`config.mk`:
```
export PLATFORM = ihp-sg13g2
export DESIGN_NAME = lif_neuron_gen2
export DESIGN_NICKNAME = d
export VERILOG_FILES = /design/src/rtl/lif_neuron_gen2.sv
export SDC_FILE = /design/constraint.sdc
export NUM_CORES = 1
export LEC_CHECK = 0
export ABC_AREA = 1
export ABC_CLOCK_PERIOD_IN_PS = 2300
export BUFFER_PORTS_ARGS = -buffer_cell sg13g2_buf_4
export CELL_PAD_IN_SITES_DETAIL_PLACEMENT = 0
export CELL_PAD_IN_SITES_GLOBAL_PLACEMENT = 1
export CORE_ASPECT_RATIO = 1.1
export CORE_MARGIN = 30
export CORE_UTILIZATION = 40
export DETAILED_ROUTE_END_ITERATION = 16
export GPL_TIMING_DRIVEN = 0
export PLACE_DENSITY_LB_ADDON = 0.1
export SETUP_SLACK_MARGIN = 0.05
export SYNTH_ARGS = -nofsm -noshare
export SYNTH_HDL_FRONTEND = slang
export SYNTH_SLANG_ARGS = --single-unit
export TNS_END_PERCENT = 5
```
`constraint.sdc`:
```
create_clock -name clk -period 2.3 [get_ports clk]
set_clock_uncertainty 0.1 [all_clocks]
set_input_delay 0 -clock clk [delete_from_list [all_inputs] [get_ports clk]]
set_output_delay 0 -clock clk [all_outputs]
set_load 0.005 [all_outputs]
```
`src/rtl/lif_neuron_gen2.sv`:
```
// Leaky integrate-and-fire neuron: saturating integrate, runtime threshold, absolute refractory period.
// Latency: one cycle from an enabled step to the registered state/spike/refractory outputs.
// Backpressure: none; en=0 freezes the neuron. LIF_SPIKE_COUNT_EN adds a saturating spike_count port.
module lif_neuron_gen2 #(
    parameter int WIDTH         = 8,
    parameter int LEAK_SHIFT    = 1,
    parameter int REFRAC_CYCLES = 4
) (
    input  logic             clk,
    input  logic             reset,
    input  logic             en,
    input  logic [WIDTH-1:0] current,
    input  logic [WIDTH-1:0] threshold,
    output logic [WIDTH-1:0] state,
    output logic             spike,
`ifdef LIF_SPIKE_COUNT_EN
    output logic [15:0]      spike_count,
`endif
    output logic             refractory
);

    localparam int CW = (REFRAC_CYCLES > 0) ? $clog2(REFRAC_CYCLES + 1) : 1;

    typedef enum logic {INTEG = 1'b0, REFRAC = 1'b1} fsm_t;

    fsm_t             fsm_q, fsm_d;
    logic [WIDTH-1:0] state_q, state_d;
    logic [CW-1:0]    cnt_q, cnt_d;
    logic             spike_q, spike_d;

    logic [WIDTH:0]   sum;
    logic [WIDTH-1:0] ns;
    logic             fire;

    // Carry out of the WIDTH+1 bit sum means overflow: clamp to all-ones instead of wrapping.
    assign sum  = {1'b0, current} + {1'b0, state_q >> LEAK_SHIFT};
    assign ns   = sum[WIDTH] ? {WIDTH{1'b1}} : sum[WIDTH-1:0];
    assign fire = (ns >= threshold);

    always_comb begin
        fsm_d   = fsm_q;
        state_d = state_q;
        cnt_d   = cnt_q;
        spike_d = 1'b0;
        if (en) begin
            case (fsm_q)
                INTEG: begin
                    if (fire) begin
                        spike_d = 1'b1;
                        state_d = '0;
                        if (REFRAC_CYCLES > 0) begin
                            fsm_d = REFRAC;
                            cnt_d = CW'(REFRAC_CYCLES);
                        end
                    end else begin
                        state_d = ns;
                    end
                end
                REFRAC: begin
                    state_d = '0;
                    cnt_d   = cnt_q - CW'(1);
                    if (cnt_q == CW'(1)) begin
                        fsm_d = INTEG;
                    end
                end
                default: begin
                    fsm_d = INTEG;
                end
            endcase
        end
    end

    always_ff @(posedge clk) begin
        if (reset) begin
            fsm_q   <= INTEG;
            state_q <= '0;
            cnt_q   <= '0;
            spike_q <= 1'b0;
        end else begin
            fsm_q   <= fsm_d;
            state_q <= state_d;
            cnt_q   <= cnt_d;
            spike_q <= spike_d;
        end
    end

`ifdef LIF_SPIKE_COUNT_EN
    logic [15:0] spike_count_q;

    always_ff @(posedge clk) begin
        if (reset) begin
            spike_count_q <= '0;
        end else if (spike_d && (spike_count_q != 16'hFFFF)) begin
            spike_count_q <= spike_count_q + 16'd1;
        end
    end

    assign spike_count = spike_count_q;
`endif

    assign state      = state_q;
    assign spike      = spike_q;
    assign refractory = (fsm_q == REFRAC);

endmodule
```
Word level (Yosys, flattened, before mapping)

Cells that the tools add are included.

Bits in registers: 13
Logic and storage cells: 21

Reduce and logical (&&, ||, !) cells: 2
Eq/ne operators: 2
Magnitude comparators: 1
Add/subtract/negate cells: 2
Bitwise operators: 2
Multiplexer cells: 8

Operator list:

| operator                                          | count |
|---|---|
| 2-to-1 mux 8 bit                                  | 2 |
| one-hot mux 8 bit (2 select lines)                | 1 |
| adder 8 x 7 -> 9 bit                              | 1 |
| greater-or-equal comparator 8 bit                 | 1 |
| one-hot mux 3 bit (2 select lines)                | 1 |
| == test 3 x 1 -> 1 bit (second input constant)    | 1 |
| 2-to-1 mux 3 bit                                  | 1 |
| OR reduction 3 bit                                | 1 |
| subtractor 3 x 1 -> 3 bit (second input constant) | 1 |
| 2-to-1 mux 1 bit                                  | 2 |
| inequality test 2 bit (second input constant)     | 1 |
| inverter 1 bit                                    | 2 |
| one-hot mux 1 bit (2 select lines)                | 1 |
| AND reduction 2 bit                               | 1 |

Logic depth before layout (Yosys ltp)

Depth in word-level cells: 5
Depth in mapped cells: 27
Gate-level depth less buffers: 27

Worst setup path before layout

Ideal clock, no wire load.

Path kind: register to register
Start point: register state_q[1], in the netlist state[1]
End point: register cnt_q[1]
Arrival time: 1.576 ns
Library setup time: 0.126 ns
Path slack: 0.498 ns
Cell stages (with the launch flop): 28
Data required time: 2.074 ns
Path through: dfrbpq_1 -> nand2_2 -> o21ai_1 -> nand2_1 -> nand2_2 -> nand2_2 -> nand2_2 -> nand2_2 -> nand2_2 -> nand2_2 -> nand2_2 -> nand2_2 -> nand2_2 -> nand2_2 -> nand2_2 -> nand2_1 -> nand2_1 -> nand2_1 -> nand2_2 -> nand2_2 -> nand2_2 -> nand2_2 -> nand2_2 -> nand2_1 -> nand2_1 -> nand2_2 -> nand2_1 -> a21oi_1

Cells in the longest elaborated chain, start to end: 5

Ends and longest elaborated chain:

| element                           | line | RTL |
|---|---|---|
| start, declared                   | 27   | `logic [WIDTH-1:0] state_q, state_d;` |
| start signal, assigned            | 81   | `state_q <= state_d;` |
| adder 8 x 7 -> 9 bit              | 36   | `assign sum = {1'b0, current} + {1'b0, state_q >> LEAK_SHIFT};` |
| 2-to-1 mux 8 bit                  | 37   | `assign ns = sum[WIDTH] ? {WIDTH{1'b1}} : sum[WIDTH-1:0];` |
| greater-or-equal comparator 8 bit | 38   | `assign fire = (ns >= threshold);` |
| inequality test 2 bit (no line)   | -    |  |
| AND reduction 2 bit (no line)     | -    |  |
| end signal, assigned              | 82   | `cnt_q <= cnt_d;` |
| end, declared                     | 28   | `logic [CW-1:0] cnt_q, cnt_d;` |

Every way passes these cells.
A chain may end at the register's enable or synchronous reset.

Final worst setup path

Start point: register state_q[2], in the netlist state[2]
End point: register state_q[4], in the netlist state[4]

Cells in the longest elaborated chain, start to end: 5

Ends and longest elaborated chain:

| element                              | line | RTL |
|---|---|---|
| adder 8 x 7 -> 9 bit *               | 36   |  |
| 2-to-1 mux 8 bit *                   | 37   |  |
| greater-or-equal comparator 8 bit    | 38   |  |
| 2-to-1 mux 8 bit *                   | 48   | `if (fire) begin` |
| one-hot mux 8 bit (2 select lines) * | 46   | `case (fsm_q)` |

Mark *: on every way between the ends. The rest lies on a longest branch, timed or not.

==> results.sh <==
export IMPL_status="completed"
export IMPL_hold_worst_slack_ps=34.8
export IMPL_cts_root_buf="buf_2"
export IMPL_end_kind="flop"
export IMPL_taps=0
export IMPL_globalRouteTotalUtil_pct=3.21
export IMPL_cp_data_required_time_ps=2260
export IMPL_dieArea_um2=16000
export IMPL_dpl_instance_area_um2=2270
export IMPL_timing_final_ws_setup_ps=212
export IMPL_drc=0
export IMPL_tns_ps=0
export IMPL_utilization_pct=56.4
export IMPL_relSlewSlack_pct=92.7
export IMPL_yosys_warnings=1
export IMPL_yosys_top_cells_area="dfrbpq_1 (36%), nand2_2 (12%), nand2_1 (11%)"
export IMPL_first_pass_iters=4
export IMPL_worst_hold_path_type="input port to flop"
export IMPL_clkTransAtPathRegs_ps=80
export IMPL_grt_antenna_before_repair=0
export IMPL_grt_max_degree=9
export IMPL_start_util_pct=41.4
export IMPL_cts_buffers=3
export IMPL_synthFlopType="dfrbpq_1"
export IMPL_synth_mux_area_share_pct=0
export IMPL_portBuffers=27
export IMPL_grt_pass1_vias=971
export IMPL_post_synth_top_count_cell="nand2_1"
export IMPL_synth_xor_area_share_pct=8.20
export IMPL_highest_layer="Metal4"
export IMPL_drv_cap=0
export IMPL_synth_comb_area_leader="simple AND/OR/NAND/NOR gates"
export IMPL_dp_hpwl_mm=3.25
export IMPL_synth_area_per_cell_um2=12.6
export IMPL_min_period_ps=2090
export IMPL_fanout_violations=0
export IMPL_ys_ff_latch=13
export IMPL_critPathMaxFanout=8
export IMPL_synth_cell_types=19
export IMPL_total_power_mw=0.598
export IMPL_drive_gt1_share_pct=27.8
export IMPL_gp_congestion=0.490
export IMPL_routed_wl_mm=3.91
export IMPL_synth_simple_area_share_pct=36.7
export IMPL_postSynthCellCount=140
export IMPL_synth_top_area_share_pct=36.0
export IMPL_vdd_ir_drop_worst_mv=2.64
export IMPL_final_cells=198
export IMPL_hold_viol=0
export IMPL_p_leak_nw=126
export IMPL_vias=999
export IMPL_clock_latency_ps=170
export IMPL_place_inst=182
export IMPL_max_freq_mhz=479
export IMPL_netlist_top_cell_by_area="dfrbpq_1"
export IMPL_rsz0062_at_grt="false"
export IMPL_core_um2=4280
export IMPL_synthToLayoutAreaGrowth_pct=36.4
export IMPL_dr_wl_metal4_um=53
export IMPL_dieWidth_um=123
export IMPL_grt_pass1_wl_mm=5.94
export IMPL_start_kind="flop"
export IMPL_drt_initial_drc_count=28
export IMPL_post_place_ws_ps=241
export IMPL_io_pin_count=29
export IMPL_metal2Wirelength_mm=2.37
export IMPL_antenna_cells=0
export IMPL_ys_top_cells_by_count="nand2_1 (28), nand2_2 (20), a21oi_1 (14), inv_1 (14), dfrbpq_1 (13)"
export IMPL_viasPerCell=5.05
export IMPL_drv_slew=0
export IMPL_period_share_pct=90.8
export IMPL_rows=18
export IMPL_wire_per_inst_um=19.7
export IMPL_yosysSeqAreaShare_pct=36.0
export IMPL_regToRegSetupSlack_ps=210
export IMPL_htree_levels=1
export IMPL_metal3_length_mm=1.49
export IMPL_syn_area_um2=1770
export IMPL_tightest_slew_ps=182
export IMPL_powerDensity_nw_per_um2=248
export IMPL_worst_setup_path_type="flop to flop"
export IMPL_final_area_um2=2410
export IMPL_cts_sinks=13
export IMPL_final_nets=218
export IMPL_ant_nets=0
export IMPL_cts_tree="done"
export IMPL_synth_compound_area_share_pct=13.6
export IMPL_die_y_um=130
export IMPL_cp_data_arrival_time_ps=2040
export IMPL_clockBufferDepth=2
export IMPL_globalRoute_totalOverflow=0
export IMPL_setup_viol=0
## placed cells by master, fill, tap and decap left out, types with 5 or more instances in the layout
cell type / netlist / layout
tiehi: 1 / 13
xnor2_1: 5 / 5
dfrbpq_1: 13 / 10
a21oi_1: 14 / 14
buf_4: 0 / 27
xor2_1: 5 / 5
a22oi_1: 5 / 5
nand3_1: 10 / 10
buf_1: 2 / 15
inv_1: 14 / 15
nand2_1: 28 / 28
nor2_1: 10 / 10
nand2_2: 20 / 20
o21ai_1: 5 / 5
## metal layers
metal / up-vias / global-route usage [%]
Metal1: 563 / -
Metal3: 15 / 4.36
Metal5: - / 0
Metal4: 0 / 0
Metal2: 421 / 8.99
## critical path, cell delays in order (launching register included)
cell and delay [ps]:
dfrbpq_2 210, nor2_2 70, o21ai_1 90, nand2_1 60
nand2_2 60, nand2_2 40, nand2_2 50, nand2_2 50
nand2_2 60, nand2_2 40, nand2_2 60, nand2_2 40
nand2_2 80, nand2_2 100, nand2_2 60, nor2b_1 70
nor2_1 50, nand2_1 50, nand2_2 50, nand2_2 30
nand2_2 50, nand2_2 40, nand2_2 60, a21oi_2 180
buf_1 110, nand2_1 50, a21oi_1 60
## where the power goes
group	switching, mW	internal [mW]
Sequential	0.0133	0.331
Clock	0.0455	0.0276
Combinational	0.0943	0.0862
Total	0.153	0.445
## flip-flops by register name (all words and copies together) (netlist names)
name and flops:
refractory 1, state 8, spike 1, cnt_q 3
## logic make-up after synthesis
| logic type | after synthesis |
|---|---|
| AO/OA/AOI/OAI | 25 |
| XOR/XNOR | 10 |
| buffers and inverters | 16 |
| flip-flops | 13 |
| other | 1 |
| AND/OR/NAND/NOR | 75 |
## worst paths after layout
kind | start | depth (start not counted) | to
max | state[2] | 26 | state[4]
min | threshold[7] | 4 | spike
max reg2reg | state[2] | 26 | state[4]
min reg2reg | state[0] | 2 | state[0]
## layout make-up
type | count | area (um^2)
fillers | 270 | 1860
multi-input cells | 110 | 1040
flip-flops and latches | 13 | 642
repair buffers | 42 | 519
tie cells | 13 | 94.3
inverters | 14 | 76.2
clock buffers | 3 | 27.2
plain buffers | 2 | 14.5
clock inverters | 1 | 5.44
## repair_timing
| action | CTS | global route |
|---|---|---|
| hold endpoints to repair | 6 | 0 |
| setup buffers | 0 | 10 |
| setup endpoints to repair | 0 | 9 |
| resized for setup | 0 | 3 |
| hold buffers | 2 | 0 |
Power figures use the tool's default switching activity.
